File: config.mk
export PLATFORM = ihp-sg13g2
export DESIGN_NAME = gan_param_loader
export DESIGN_NICKNAME = d
export VERILOG_FILES = /design/src/rtl/gan_param_loader_pkg.sv /design/src/rtl/gan_param_loader_bank.sv /design/src/rtl/gan_param_loader.sv
export SDC_FILE = /design/constraint.sdc
export NUM_CORES = 1
export LEC_CHECK = 0
export ABC_CLOCK_PERIOD_IN_PS = 52100
export BUFFER_PORTS_ARGS = -buffer_cell sg13g2_buf_4
export CAP_MARGIN = 5
export CORE_MARGIN = 24
export CORE_UTILIZATION = 55
export CTS_BUF_LIST = sg13g2_buf_4 sg13g2_buf_8
export CTS_CLUSTER_DIAMETER = 200
export DETAILED_ROUTE_END_ITERATION = 10
export HOLD_SLACK_MARGIN = 0.02
export PLACE_DENSITY = 0.9
export RECOVER_POWER = 50
export REMOVE_ABC_BUFFERS = 1
export SYNTH_ARGS = -nofsm -noshare
export SYNTH_HDL_FRONTEND = slang
export SYNTH_SLANG_ARGS = --single-unit
File: constraint.sdc
create_clock -name i_clk -period 52.1 [get_ports i_clk]
set_clock_uncertainty 0.1 [all_clocks]
set_input_delay 2.605 -clock i_clk [delete_from_list [all_inputs] [get_ports i_clk]]
set_output_delay 2.605 -clock i_clk [all_outputs]
set_load 0.02 [all_outputs]
File: src/rtl/gan_param_loader_pkg.sv
// Shared widths, slot indices and state encoding for the GAN parameter loader.
package gan_param_loader_pkg;

    localparam int unsigned DATA_W     = 6;
    localparam int unsigned N_PARAMS   = 77;
    localparam int unsigned RUN_CYCLES = 40;

    localparam int unsigned CNT_W = $clog2(N_PARAMS);
    localparam int unsigned RUN_W = $clog2(RUN_CYCLES);
    localparam int unsigned BUS_W = N_PARAMS * DATA_W;

    // Operand slot map; layers 2..8 follow b_l1_4 in GAN port order.
    localparam int unsigned SLOT_X1      = 0;
    localparam int unsigned SLOT_X2      = 1;
    localparam int unsigned SLOT_X3      = 2;
    localparam int unsigned SLOT_X4      = 3;
    localparam int unsigned SLOT_W_L1_11 = 4;
    localparam int unsigned SLOT_W_L1_44 = 19;
    localparam int unsigned SLOT_B_L1_1  = 20;
    localparam int unsigned SLOT_B_L1_4  = 23;
    localparam int unsigned SLOT_B_L8_4  = 76;

    localparam logic [CNT_W-1:0] LAST_IDX = CNT_W'(N_PARAMS - 1);
    localparam logic [RUN_W-1:0] RUN_INIT = RUN_W'(RUN_CYCLES - 1);

    typedef enum logic [1:0] {
        ST_IDLE = 2'd0,
        ST_LOAD = 2'd1,
        ST_RUN  = 2'd2,
        ST_DONE = 2'd3
    } state_t;

endpackage

File: src/rtl/gan_param_loader_bank.sv
// Shadow/active operand banks: words land in shadow, a commit copies the set to active.
module gan_param_loader_bank
    import gan_param_loader_pkg::*;
(
    input  logic              i_clk,
    input  logic              i_rst,
    input  logic              i_we,
    input  logic [CNT_W-1:0]  i_idx,
    input  logic [DATA_W-1:0] i_data,
    input  logic              i_commit,
    output logic [BUS_W-1:0]  o_param_bus
);

    logic [DATA_W-1:0] r_shadow [N_PARAMS];
    logic [DATA_W-1:0] r_active [N_PARAMS];

    // Shadow bank write port
    always_ff @(posedge i_clk or posedge i_rst) begin
        if (i_rst) begin
            for (int k = 0; k < N_PARAMS; k++) begin
                r_shadow[k] <= '0;
            end
        end else begin
            for (int k = 0; k < N_PARAMS; k++) begin
                if (i_we && (i_idx == CNT_W'(k))) begin
                    r_shadow[k] <= i_data;
                end
            end
        end
    end

    // Active bank commit; the word written on the commit edge bypasses shadow
    always_ff @(posedge i_clk or posedge i_rst) begin
        if (i_rst) begin
            for (int k = 0; k < N_PARAMS; k++) begin
                r_active[k] <= '0;
            end
        end else if (i_commit) begin
            for (int k = 0; k < N_PARAMS; k++) begin
                r_active[k] <= (i_we && (i_idx == CNT_W'(k))) ? i_data : r_shadow[k];
            end
        end
    end

    // Flatten active bank onto the GAN operand bus
    always_comb begin
        o_param_bus = '0;
        for (int k = 0; k < N_PARAMS; k++) begin
            o_param_bus[k*DATA_W +: DATA_W] = r_active[k];
        end
    end

endmodule

File: src/rtl/gan_param_loader.sv
// Serial operand loader for GAN_shared_hw: framing check, bank commit, Start/Result sequencing.
module gan_param_loader
    import gan_param_loader_pkg::*;
(
    input  logic              i_clk,
    input  logic              i_rst,
    input  logic [DATA_W-1:0] i_in_data,
    input  logic              i_in_valid,
    input  logic              i_in_last,
    output logic              o_in_ready,
    output logic [BUS_W-1:0]  o_param_bus,
    output logic              o_start,
    output logic              o_result_valid,
    input  logic              i_result_ack,
    output logic              o_frame_err
);

    state_t           r_state;
    logic [CNT_W-1:0] r_count;
    logic [RUN_W-1:0] r_run;
    logic             r_in_ready;
    logic             r_start;
    logic             r_result_valid;
    logic             r_frame_err;

    logic w_accept;
    logic w_commit;

    assign w_accept = i_in_valid && r_in_ready;
    assign w_commit = w_accept && (r_state == ST_LOAD) && (r_count == LAST_IDX) && i_in_last;

    gan_param_loader_bank u_bank (
        .i_clk       (i_clk),
        .i_rst       (i_rst),
        .i_we        (w_accept),
        .i_idx       (r_count),
        .i_data      (i_in_data),
        .i_commit    (w_commit),
        .o_param_bus (o_param_bus)
    );

    // Control FSM with word counter, run counter and registered handshake/status outputs
    always_ff @(posedge i_clk or posedge i_rst) begin
        if (i_rst) begin
            r_state        <= ST_IDLE;
            r_count        <= '0;
            r_run          <= '0;
            r_in_ready     <= 1'b1;
            r_start        <= 1'b0;
            r_result_valid <= 1'b0;
            r_frame_err    <= 1'b0;
        end else begin
            r_frame_err <= 1'b0;
            case (r_state)
                ST_IDLE: begin
                    if (w_accept) begin
                        if (i_in_last) begin
                            r_frame_err <= 1'b1;
                            r_count     <= '0;
                        end else begin
                            r_count <= r_count + CNT_W'(1);
                            r_state <= ST_LOAD;
                        end
                    end
                end
                ST_LOAD: begin
                    if (w_accept) begin
                        if (r_count == LAST_IDX) begin
                            r_count <= '0;
                            if (i_in_last) begin
                                r_state    <= ST_RUN;
                                r_in_ready <= 1'b0;
                                r_start    <= 1'b1;
                                r_run      <= RUN_INIT;
                            end else begin
                                r_frame_err <= 1'b1;
                                r_state     <= ST_IDLE;
                            end
                        end else if (i_in_last) begin
                            r_frame_err <= 1'b1;
                            r_count     <= '0;
                            r_state     <= ST_IDLE;
                        end else begin
                            r_count <= r_count + CNT_W'(1);
                        end
                    end
                end
                ST_RUN: begin
                    if (r_run == '0) begin
                        r_state        <= ST_DONE;
                        r_result_valid <= 1'b1;
                    end else begin
                        r_run <= r_run - RUN_W'(1);
                    end
                end
                ST_DONE: begin
                    if (i_result_ack) begin
                        r_state        <= ST_IDLE;
                        r_start        <= 1'b0;
                        r_result_valid <= 1'b0;
                        r_in_ready     <= 1'b1;
                        r_count        <= '0;
                    end
                end
                default: begin
                    r_state <= ST_IDLE;
                end
            endcase
        end
    end

    assign o_in_ready     = r_in_ready;
    assign o_start        = r_start;
    assign o_result_valid = r_result_valid;
    assign o_frame_err    = r_frame_err;

endmodule

Word level (Yosys, flattened, before mapping). Index checks and enable logic that the tools add are counted.

Output and inout port bits: 466. Logic and storage cells: 459. Register bits: 943. Input port bits: 11.

Reductions and logical operators: 93. Equal/unequal tests: 88. Muxes and demuxes: 115. $add $sub $neg: 2.

Operators by type and width (number): 2-to-1 mux 6 bit (81); equality test 7 x 6 -> 1 bit, second input constant (32); equality test 7 x 5 -> 1 bit, second input constant (16); equality test 7 bit, second input constant (13); logical AND 1 bit (81); equality test 7 x 4 -> 1 bit, second input constant (8); 2-to-1 mux 7 bit (5); equality test 7 x 3 -> 1 bit, second input constant (4); one-hot mux 7 bit (3 select lines) (1); 2-to-1 mux 2 bit (8); equality test 7 x 2 -> 1 bit, second input constant (2); 2-to-1 mux 1 bit (14); one-hot mux 6 bit (2 select lines) (1); inequality test 2 bit, second input constant (5); AND reduction 5 bit (2); one-hot mux 1 bit (2 select lines) (4); one-hot mux 2 bit (4 select lines) (1); adder 7 x 1 -> 7 bit, second input constant (1); equality test 7 x 1 -> 1 bit, second input constant (1); zero test 7 bit (1); zero test 6 bit (1); inequality test 2 x 1 -> 1 bit, second input constant (3); AND reduction 6 bit (1); nonzero test 2 bit (3); 8 further kinds (9).

Longest topological paths before layout. Gate-level depths: netlist of run 1.

Word-level depth: 5. Depth in mapped cells: 10. Mapped depth without buffers: 4.

Modules after synthesis. From an unflattened synthesis of run 1, not the netlist that was laid out.

Cell total of the unflattened synthesis: 2298. Area total of the unflattened synthesis: 67880.0 um^2.

By module, submodules not included: gan_param_loader_bank (times used 1, cells each 2178, area an instance 66006.1 um^2, sequential area each 45265.7 um^2); gan_param_loader (times used 1, cells each 120, area an instance 1874.0 um^2, sequential area each 930.8 um^2).

Worst setup path before layout of run 1. Ideal clock, no wire load.

Path kind: in2reg. Start point: input i_in_valid. End point: register u_bank.r_active, in the netlist u_bank.o_param_bus[120]. Buffers on the path: 5. Path slack: 48.410 ns. Stages on the path: 9. Required time: 51.878 ns. Arrival: 3.468 ns. Setup time: 0.122 ns. Cells stage by stage: nor2b_1 buf_2 nand3_1 buf_1 nor2_2 buf_8 buf_16 buf_16 mux2_1.

Longest elaborated chain between the ends: 4. Elaborated cells between the ends (all ways): 6. Those cells by class: mux: 1; reduce/logical: 5.

Ends and longest elaborated chain: start, declared (RTL line gan_param_loader.sv:8) `input logic i_in_valid,`; logical AND 1 bit (*) (RTL line gan_param_loader.sv:29) `assign w_accept = i_in_valid && r_in_ready;`; logical AND 1 bit (3 in a row) (RTL line gan_param_loader.sv:30) `assign w_commit = w_accept && (r_state == ST_LOAD) && (r_count == LAST_IDX) && i_in_last;`; end signal, assigned by index (RTL line gan_param_loader_bank.sv:40) `r_active[k] <= (i_we && (i_idx == CNT_W'(k))) ? i_data : r_shadow[k];`; end, declared (RTL line gan_param_loader_bank.sv:15) `logic [DATA_W-1:0] r_active [N_PARAMS];`.

Mark *: on every way between the ends. The rest lies on a longest branch, timed or not. A chain may end at the register's enable or synchronous reset.

Worst setup path in the final report of run 1.
Start point: input i_in_valid. End point: register u_bank.r_active, in the netlist u_bank.o_param_bus[260].

Same word-level chain as after synthesis.

==> flow_summary.toml, run 1 <==
[status]
status = "finished with violations"
violations = "max-fanout violations"

[logic_synthesis]
yosys-top-cells-area = "dfrbpq_1 (65%), mux2_1 (17%), a21o_1 (3.4%), buf_16 (2.3%), a21oi_1 (1.7%)"
yosysWarnings = 1
synth.most_common_cell = "dfrbpq_1"
synth_ff_type = "dfrbpq_1"
synth_seq_cells = 937
syn_area_per_cell_um2 = 25.90
yosysUniqueCellTypes = 33
synth.cell_area_um2 = 70550
synth_top_area_share_pct = 65.06
syn_inst = 2724
synth_common_cells = "dfrbpq_1 (937), mux2_1 (669), a21o_1 (188), inv_1 (138), a21oi_1 (130)"
seq_area_frac_synth_pct = 65.06
yosys.area.top_type = "dfrbpq_1"

[clock_tree]
path_clk_slew_ns = 0.03
cts_sinks = 937
postCtsHoldBufs = 0
clock-root-buffer = "buf_8"
cts_tree = "built"
post-cts-setup-buffers = 0
cts_made_buffers = 167
htreeDepth = 5
cts_resized = 0
cts.path.max_buffers = 4
clk_latency_ns = 0.46

[worst_setup_path]
crit_top_cell = "buf_1"
max_stage_delay_ns = 0.49
cp_data_required_time_ns = 52.32
slowest_stage = "nor2_1"
path_cells = "buf_1 > nor2b_1 > nand3_1 > nor2_1 > buf_1 > buf_1 > buf_1 > buf_1 > buf_1 > buf_1 > mux2_1"
cp-end-kind = "flip-flop"
worstPathArrival_ns = 5.64
cp_num_buf_inv = 7
worstSetupStartpointType = "primary input"
critPathKind = "in2reg"
cp_max_fo = 8
critPathTopFamily = "buffers and inverters"

[sta]
fmax_mhz = 184.5
final-setup-viol-count = 0
tightestPinTransition_ns = 0.7891
drv_slew = 0
fin_crit_sh_pct = 10.40
setup-tns-final_ns = 0
period_needed_ns = 5.421
hold_viol_final = 0
rsz0062_at_grt = "false"
slew_headroom_pct = 68.53
drv_fanout = 1
holdWs_ns = 0.1926

[grt]
grtUsageTotal_pct = 10.92
grt_start_max_net_pins = 17
grt-ovfl-total = 0
grt_pass1_wl_um = 207300
grt_pass1_vias = 24712
antenna_found_initial = 0

[min_path]
hold_path_class = "reg2reg"

[placement]
gp_congestion = 0.5939
postPlaceCellArea_um2 = 75840
dp.final_hpwl_um = 106700
port_buffers = 476
dp_cells = 3311

[cells_and_area]
fin_area_um2 = 76510
final_util_pct = 60.14
finalNetCount = 3491
areaGrowthSynthToFinish_pct = 8.451
drive_gt1_share_pct = 5.702
instances_no_fill = 3490
nFillCells = 5764
n_antenna_cell = 0

[floorplan]
start_util_pct = 55.45
design.core.area_um2 = 127200
tap-cell-count = 0
pin_count = 477
dieArea_um2 = 165000
die_h_um = 406.2
die_x_um = 406.2
num_rows = 94

[routing]
drc = 0
first_pass_iters = 5
routed_wl_um = 141900
ant_nets = 0
first_iter_violations = 1230
vias = 23187
drt-vias-per-instance = 6.644
post_drt_wl_per_cell_um = 40.66

[pwr]
ir_drop_mv = 0.3330
pwr_density_cell_nw_per_um2 = 19.90
p_leak_nw = 3738

[run]
cap_violations = 0
-- state kept, by name (all words and copies together) (netlist names) --
| register | cells |
|---|---|
| u_bank.o_param_bus | 462 |
| u_bank.r_shadow | 456 |
| r_count | 7 |
| r_run | 6 |
| r_state | 2 |
| o_frame_err | 1 |
| o_in_ready | 1 |
| o_result_valid | 1 |
| o_start | 1 |
-- layer usage --
layer	part of all wire, %	track usage (%)	wire (um)	up-vias
Metal5	0.011	0	16	-
Metal4	1.8	0.1345	2575	4
Metal3	46	18.27	65920	393
Metal2	52	26.00	73390	11203
Metal1	-	-	-	11587
-- tightest hold or removal path: cells and delay by family (launching register included) --
| family | cells | cell delay, ns |
|---|---|---|
| flip-flops | 1 | 0.17 |
| AO/OA/AOI/OAI | 1 | 0.04 |
| AND/OR/NAND/NOR | 1 | 0.05 |
-- worst paths after layout --
kind | start | endpoint | slack [ns] | cells past startpoint
min reg2reg | u_bank.r_shadow[386] | u_bank.r_shadow[386] | 0.19 | 2
max reg2reg | r_count[3] | u_bank.o_param_bus[260] | 48.54 | 10
max | i_in_valid | u_bank.o_param_bus[260] | 46.68 | 11
max in group asynchronous | i_rst | u_bank.o_param_bus[366] | 47.40 | 10
min in group asynchronous | i_rst | u_bank.o_param_bus[306] | 2.56 | 2
min | u_bank.r_shadow[386] | u_bank.r_shadow[386] | 0.19 | 2
-- cell usage in the layout, fill, tap and decap left out, types with 6 or more instances in the layout --
master    synthesis  routed
inv_1           138     139
nor3_1            5      13
o21ai_1         115     115
nor4_2           15      10
a21oi_1         130     130
buf_1            64     849
nand2b_1         12      12
dfrbpq_1        937     937
nor2_1           15      16
nor2b_1          78      78
nor4_1            3       8
nand2_1          57      58
nand4_1          12      12
buf_8            31     177
buf_4            55       6
a21o_1          188     188
and2_1           28      28
mux2_1          669     669
nand3_1          15      15
-- logic make-up after synthesis --
kind of cell           Yosys count  share of synthesized area, %
flip-flops                     937                         65.06
multiplexers                   669                         17.21
AO/OA/AOI/OAI                  440                         6.668
buffers and inverters          407                         7.273
AND/OR/NAND/NOR                270                         3.770
XOR/XNOR                         1                       0.02057
-- stage by stage --
step                power [mW]  worst slack, ns
floorplan                1.114            33.50
global placement         1.091            46.62
detailed placement       1.094            46.43
CTS                      1.521            46.92
global route             1.555            46.45
finish                   1.523            46.68
-- layout make-up --
cell class / count / area (um2) / area share, %
Sequential cell: 937 / 45900 / 59.99
Multi-Input combinational cell: 1380 / 19400 / 25.35
Inverter: 138 / 751.2 / 0.9817
Timing Repair Buffer: 856 / 6263 / 8.186
Clock buffer: 177 / 4175 / 5.456
Clock inverter: 2 / 23.59 / 0.03083
-- where the power goes --
part | internal, mW | switching, mW
logic | 0.0239 | 0.0377
clock network | 0.251 | 0.184
registers | 1.01 | 0.0151
Power figures use the tool's default switching activity.
==> run 2, diff against run 1 <==
--- a/config.mk
+++ b/config.mk
@@ -5,7 +5,8 @@
 export SDC_FILE = /design/constraint.sdc
 export NUM_CORES = 1
 export LEC_CHECK = 0
-export ABC_CLOCK_PERIOD_IN_PS = 52100
+export ABC_AREA = 1
+export ABC_CLOCK_PERIOD_IN_PS = 5100
 export BUFFER_PORTS_ARGS = -buffer_cell sg13g2_buf_4
 export CAP_MARGIN = 5
 export CORE_MARGIN = 24
@@ -14,7 +15,7 @@
 export CTS_CLUSTER_DIAMETER = 200
 export DETAILED_ROUTE_END_ITERATION = 10
 export HOLD_SLACK_MARGIN = 0.02
-export PLACE_DENSITY = 0.9
+export PLACE_DENSITY = 0.89
 export RECOVER_POWER = 50
 export REMOVE_ABC_BUFFERS = 1
 export SYNTH_ARGS = -nofsm -noshare
==> constraint.sdc (replaced) <==
create_clock -name i_clk -period 5.1 [get_ports i_clk]
set_clock_uncertainty 0.1 [all_clocks]
set_input_delay 0.255 -clock i_clk [delete_from_list [all_inputs] [get_ports i_clk]]
set_output_delay 0.255 -clock i_clk [all_outputs]
set_load 0.02 [all_outputs]
==> run 2 against run 1 <==
Net effect:
- final area is 7.5% higher
- sequential power grew to 10 times the previous value
- first-iteration DRC count grew 56%
- count of clock-buffer cells in the layout unchanged
- the run still ends with max-fanout violations unresolved
==> flow_summary.toml, run 2 <==
[status]
status = "finished with violations"
violations = "max-fanout violations"

[sta]
fin_crit_sh_pct = 65.02
drv_fanout = 1
hold_viol_final = 0
tightestPinTransition_ns = 0.6791
setup-tns-final_ns = 0
setup_ws_ns = 1.784
drv_slew = 0
final-setup-viol-count = 0
rsz0062_at_grt = "false"
fmax_mhz = 301.6
slew_headroom_pct = 72.92
period_needed_ns = 3.316

[worst_setup_path]
crit_top_cell = "buf_1"
worstPathArrival_ns = 3.51
cp_data_required_time_ns = 5.30
cp-end-kind = "flip-flop"
cp_max_fo = 8
slowest_stage = "nor3_1"
critPathTopFamily = "buffers and inverters"
max_stage_delay_ns = 0.53
critPathKind = "reg2reg"
cp_num_buf_inv = 10
worstSetupStartpointType = "flip-flop"
path_cells = "inv_1 > nor3_1 > nand2_2 > nor2_1 > buf_1 > buf_1 > buf_1 > buf_1 > buf_1 > buf_1 > buf_1 > buf_1 > buf_1 > nand3_1 > o21ai_1"

[routing]
first_iter_violations = 1921
drc = 0
first_pass_iters = 5
vias = 32293
ant_nets = 0
post_drt_wl_per_cell_um = 33.27
routed_wl_um = 167900
drt-vias-per-instance = 6.400

[logic_synthesis]
yosysWarnings = 1
yosys.area.top_type = "dfrbpq_1"
syn_area_per_cell_um2 = 17.85
synth_top_area_share_pct = 61.78
synth.cell_area_um2 = 74780
syn_inst = 4190
yosys-top-cells-area = "dfrbpq_1 (62%), nand2_1 (10%), nand3_1 (6.9%), nand2b_1 (4.8%), and2_1 (4.7%)"
synth_common_cells = "nand2_1 (1,066), dfrbpq_1 (943), nand3_1 (565), nand2b_1 (394), and2_1 (391)"
synth.most_common_cell = "nand2_1"
yosysUniqueCellTypes = 23
synth_ff_type = "dfrbpq_1"
synth_seq_cells = 943
seq_area_frac_synth_pct = 61.78

[min_path]
hold_path_class = "in2reg"

[placement]
dp.final_hpwl_um = 127100
post-place-ws_ns = 2.075
port_buffers = 476
dp_cells = 4866
gp_congestion = 0.5548

[clock_tree]
path_clk_slew_ns = 0.04
clk_latency_ns = 0.44
cts_made_buffers = 167
post-cts-setup-buffers = 0
cts_resized = 0
cts.path.max_buffers = 4
postCtsHoldBufs = 2
cts_sinks = 943
htreeDepth = 5
clock-root-buffer = "buf_8"
cts_tree = "built"

[cells_and_area]
finalNetCount = 5048
areaGrowthSynthToFinish_pct = 9.973
layout_commonest_cell = "nand2_1"
mostFrequentLayoutCells = "nand2_1 (1,067), dfrbpq_1 (943), buf_1 (919), nand3_1 (565), nand2b_1 (394)"
instances_no_fill = 5046
drive_gt1_share_pct = 7.352
nFillCells = 6429
n_antenna_cell = 0

[pwr]
p_leak_nw = 3737
switching_share_pct = 16.07
pwr_density_cell_nw_per_um2 = 193.8
clockPowerShare_pct = 28.1
p_switching_mw = 2.560
ir_drop_mv = 5.153
p_comb_share_pct = 5.7
p_seq_share_pct = 66.2
internal_power_mw = 13.37

[floorplan]
die_h_um = 416.7
start_util_pct = 55.90
tap-cell-count = 0
design.core.area_um2 = 133800
dieArea_um2 = 173700
die_x_um = 416.7
num_rows = 96
pin_count = 477

[grt]
grt_pass1_vias = 32388
grt_start_max_net_pins = 17
grt_pass1_wl_um = 248900
grtUsageTotal_pct = 12.24
antenna_found_initial = 1
grt-ovfl-total = 0

[run]
cap_violations = 0
run 2: changes by cell type after synthesis, sizes merged, moves of 124 or more:
| cell | change |
|---|---|
| nand2b | +382 |
| a21oi | -124 |
| and2 | +363 |
| a21o | -188 |
| mux2 | -669 |
| nand2 | +1127 |
| nand3 | +550 |
run 2: cells by family (layout without fill, tap and decap cells):
kind of cell / count (synthesis) / count (layout) / synth area share (%)
buf+inv: 412 / 1268 / 5.976
simple gates: 2629 / 2629 / 29.75
flops: 943 / 943 / 61.78
compound gates: 206 / 206 / 2.499
run 2: worst register-to-register path, delay by kind of cell (launching register included):
| family | cells | stage delay [ns] |
|---|---|---|
| AOI/OAI and AO/OA | 1 | 0.06 |
| buffers and inverters | 10 | 1.83 |
| and+or+nand+nor | 4 | 0.91 |
| DFF | 1 | 0.27 |
run 2: layout make-up:
class,count,area [um2],share of cell area [%]
clock buffers,177,4175,5.077
clock inverters,1,5.443,0.006619
inverters,158,901.8,1.097
multi-input cells,2835,24090,29.30
flip-flops and latches,943,46200,56.18
repair buffers,932,6862,8.345
run 2: metal layers:
layer / wire length (um) / global-route usage (%) / share of wire [%]
Metal5: 175 / 0 / 0.10
Metal4: 7227 / 0.5510 / 4.3
Metal3: 72190 / 18.76 / 43
Metal2: 88310 / 30.87 / 53
run 2: power by group through the flow:
stage / clock network [mW] / registers (mW) / logic, mW
after global routing: 4.74 / 10.6 / 0.995
after global placement: 0 / 10.6 / 0.858
final: 4.48 / 10.5 / 0.906
after CTS: 4.46 / 10.5 / 0.910
after floorplan: 0 / 11.1 / 0.602
after detailed placement: 0 / 10.6 / 0.893
run 2: through the flow:
step                area, um2  util [%]  power (mW)  hold WS, ns
finish                  82230     61.47       15.94      0.08974
global route            82230     61.47       16.29      0.02983
CTS                     85640     64.02       15.91      0.03284
detailed placement      81430     60.87       11.54       0.1866
global placement        81430     60.87       11.49       0.1856
floorplan               71230         -       11.74       0.1748
run 2: final timing paths:
kind / endpoint / depth (start not counted) / from / slack (ns)
hold reg to reg: u_bank.o_param_bus[41] / 2 / u_bank.o_param_bus[41] / 0.19
min in group asynchronous: u_bank.r_shadow[378] / 2 / i_rst / 0.32
hold / removal: o_frame_err / 5 / i_in_valid / 0.09
setup reg to reg: u_bank.o_param_bus[360] / 15 / r_count[6] / 1.78
max in group asynchronous: u_bank.o_param_bus[422] / 8 / i_rst / 3.13
setup / recovery: u_bank.o_param_bus[360] / 15 / r_count[6] / 1.78
==> run 3, diff against run 2 <==
--- a/config.mk
+++ b/config.mk
@@ -6,16 +6,16 @@
 export NUM_CORES = 1
 export LEC_CHECK = 0
 export ABC_AREA = 1
-export ABC_CLOCK_PERIOD_IN_PS = 5100
+export ABC_CLOCK_PERIOD_IN_PS = 2900
 export BUFFER_PORTS_ARGS = -buffer_cell sg13g2_buf_4
 export CAP_MARGIN = 5
 export CORE_MARGIN = 24
-export CORE_UTILIZATION = 55
+export CORE_UTILIZATION = 53
 export CTS_BUF_LIST = sg13g2_buf_4 sg13g2_buf_8
 export CTS_CLUSTER_DIAMETER = 200
 export DETAILED_ROUTE_END_ITERATION = 10
 export HOLD_SLACK_MARGIN = 0.02
-export PLACE_DENSITY = 0.89
+export PLACE_DENSITY = 0.9
 export RECOVER_POWER = 50
 export REMOVE_ABC_BUFFERS = 1
 export SYNTH_ARGS = -nofsm -noshare
==> constraint.sdc (replaced) <==
create_clock -name i_clk -period 2.9 [get_ports i_clk]
set_clock_uncertainty 0.1 [all_clocks]
set_input_delay 0.145 -clock i_clk [delete_from_list [all_inputs] [get_ports i_clk]]
set_output_delay 0.145 -clock i_clk [all_outputs]
set_load 0.02 [all_outputs]
==> run 3 against run 2 <==
Net effect:
- sequential share of layout area decreased by 0.30 points
- combinational power grew 77%
- non-clock buffer count up 37
- hold slack improved by 0.013 ns
- critical path depth is 4 lower
- the flow still finishes with violations (max-fanout violations)
- clock power is 76% higher
- register-to-register slack worse by 1.1 ns
- die area grew 3.3%
- critical endpoint is now u_bank.o_param_bus[384]
==> flow_summary.toml, run 3 (synthesized netlist as in run 2, its figures left out) <==
[sta]
final-setup-viol-count = 0
hold_viol_final = 0
rsz0062_at_grt = "false"
fin_crit_sh_pct = 75.47
setup-tns-final_ns = 0
period_needed_ns = 2.189
slew_headroom_pct = 78.38
drv_slew = 0
fmax_mhz = 456.9
tightestPinTransition_ns = 0.5422
drv_fanout = 1

[routing]
ant_nets = 0
drt-vias-per-instance = 6.423
drc = 0
routed_wl_um = 171700
first_iter_violations = 2246
post_drt_wl_per_cell_um = 33.77
vias = 32649
first_pass_iters = 5

[cells_and_area]
instances_no_fill = 5083
layout_commonest_cell = "nand2_1"
drive_gt1_share_pct = 7.909
areaGrowthSynthToFinish_pct = 10.56
finalNetCount = 5085
final_util_pct = 59.46
n_antenna_cell = 0
nFillCells = 6824
mostFrequentLayoutCells = "nand2_1 (1,067), dfrbpq_1 (943), buf_1 (924), nand3_1 (565), nand2b_1 (394)"
seq_area_um2 = 46200
fin_area_um2 = 82670
multiInputGateArea_um2 = 24100

[min_path]
hold_depth = 4
hold_path_class = "in2reg"

[worst_setup_path]
rr_worst_depth = 11
critPathTopFamily = "buffers and inverters"
crit_top_cell = "buf_1"
cp_num_buf_inv = 7
r2r-end = "u_bank.o_param_bus[384]"
crit_cells = 11
slowest_stage = "dfrbpq_1"
path_cells = "inv_2 > nor3_2 > buf_1 > buf_1 > buf_1 > buf_1 > buf_1 > buf_1 > nand3_1 > nand3_1 > o21ai_1"
worstPathArrival_ns = 2.40
cp_max_fo = 8
crit_path_start = "r_count[6]"
cp-end-kind = "flip-flop"
endpoint = "u_bank.o_param_bus[384]"
cp_data_required_time_ns = 3.11
rrSetupSlack_ns = 0.71
worstSetupStartpointType = "flip-flop"
timing.rr.start = "r_count[6]"
critPathKind = "reg2reg"
max_stage_delay_ns = 0.28

[run]
cap_violations = 0

[clock_tree]
cts_tree = "built"
cts_sinks = 943
clk_latency_ns = 0.46
path_clk_slew_ns = 0.04
cts_resized = 0
cts_made_buffers = 167
htreeDepth = 5
clock-root-buffer = "buf_8"
cts.path.max_buffers = 4
post-cts-setup-buffers = 0

[status]
violations = "max-fanout violations"
status = "finished with violations"

[placement]
postPlaceCellArea_um2 = 81840
port_buffers = 476
dp_cells = 4899
gp_congestion = 0.5523
dp.final_hpwl_um = 129700

[floorplan]
tap-cell-count = 0
num_rows = 98
start_util_pct = 53.78
design.core.area_um2 = 139000
die_h_um = 423.6
pin_count = 477
die_x_um = 423.6
dieArea_um2 = 179500

[grt]
grt_start_max_net_pins = 17
antenna_found_initial = 0
grt_pass1_wl_um = 252900
grtUsageTotal_pct = 12.08
grt_pass1_vias = 32414
grt-ovfl-total = 0

[pwr]
p_leak_nw = 4053
ir_drop_mv = 5.535
pwr_density_cell_nw_per_um2 = 339.1
==> run 3: cell count changes in the layout (fill, tap and decap cells not counted), sizes merged <==
cell | before | now
buf | 1106 | 1139
dlygate4sd3 | 2 | 6
==> run 3: final cells by class <==
class / instances / share of cell area [%]
timing repair buffer: 969 / 8.816
inverter: 158 / 1.095
sequential: 943 / 55.88
clock inverter: 1 / 0.006584
clock buffer: 177 / 5.050
multi-input combinational: 2835 / 29.15
==> run 3: worst min-delay path by stage <==
stage	startpoint	end	slack, ns
after CTS	i_in_data[2]	u_bank.r_shadow[386]	0.04
after global routing	i_in_data[2]	u_bank.r_shadow[386]	0.06
after detailed placement	u_bank.o_param_bus[439]	u_bank.o_param_bus[439]	0.19
after global placement	u_bank.o_param_bus[227]	u_bank.o_param_bus[227]	0.19
final	i_in_data[2]	u_bank.r_shadow[362]	0.10
after floorplan	u_bank.r_shadow[222]	u_bank.r_shadow[222]	0.17
==> run 3: per-stage QoR <==
stage / power, mW / setup slack, ns / hold slack [ns]
after floorplan: 20.65 / -13.34 / 0.1748
after global placement: 20.24 / 0.8715 / 0.1851
final: 28.04 / 0.7114 / 0.1026
after CTS: 28.04 / 0.7769 / 0.04289
after global routing: 28.71 / 0.4986 / 0.05833
after detailed placement: 20.32 / 0.8090 / 0.1858
==> run 3: power breakdown <==
| part | switching (mW) | internal [mW] |
|---|---|---|
| Sequential | 0.150 | 18.4 |
| Combinational | 0.983 | 0.622 |
| Clock | 3.37 | 4.50 |
==> run 3: per-layer routing <==
layer	GRT usage, %	wire, um	share of wire (%)
Metal2	30.60	88470	52
Metal3	18.31	73110	43
Metal4	0.6433	10020	5.8
Metal5	0	72	0.042
==> run 3: timing repair <==
item | in CTS | in global routing
hold endpoints to repair | 18 | 0
hold buffers | 6 | 0
endpoints found under the setup margin | 0 | 0
==> run 3: tightest hold or removal path, stage by stage <==
cell     delay (ns)
buf_4          0.07
inv_1          0.17
nand3_1        0.11
and2_1         0.09
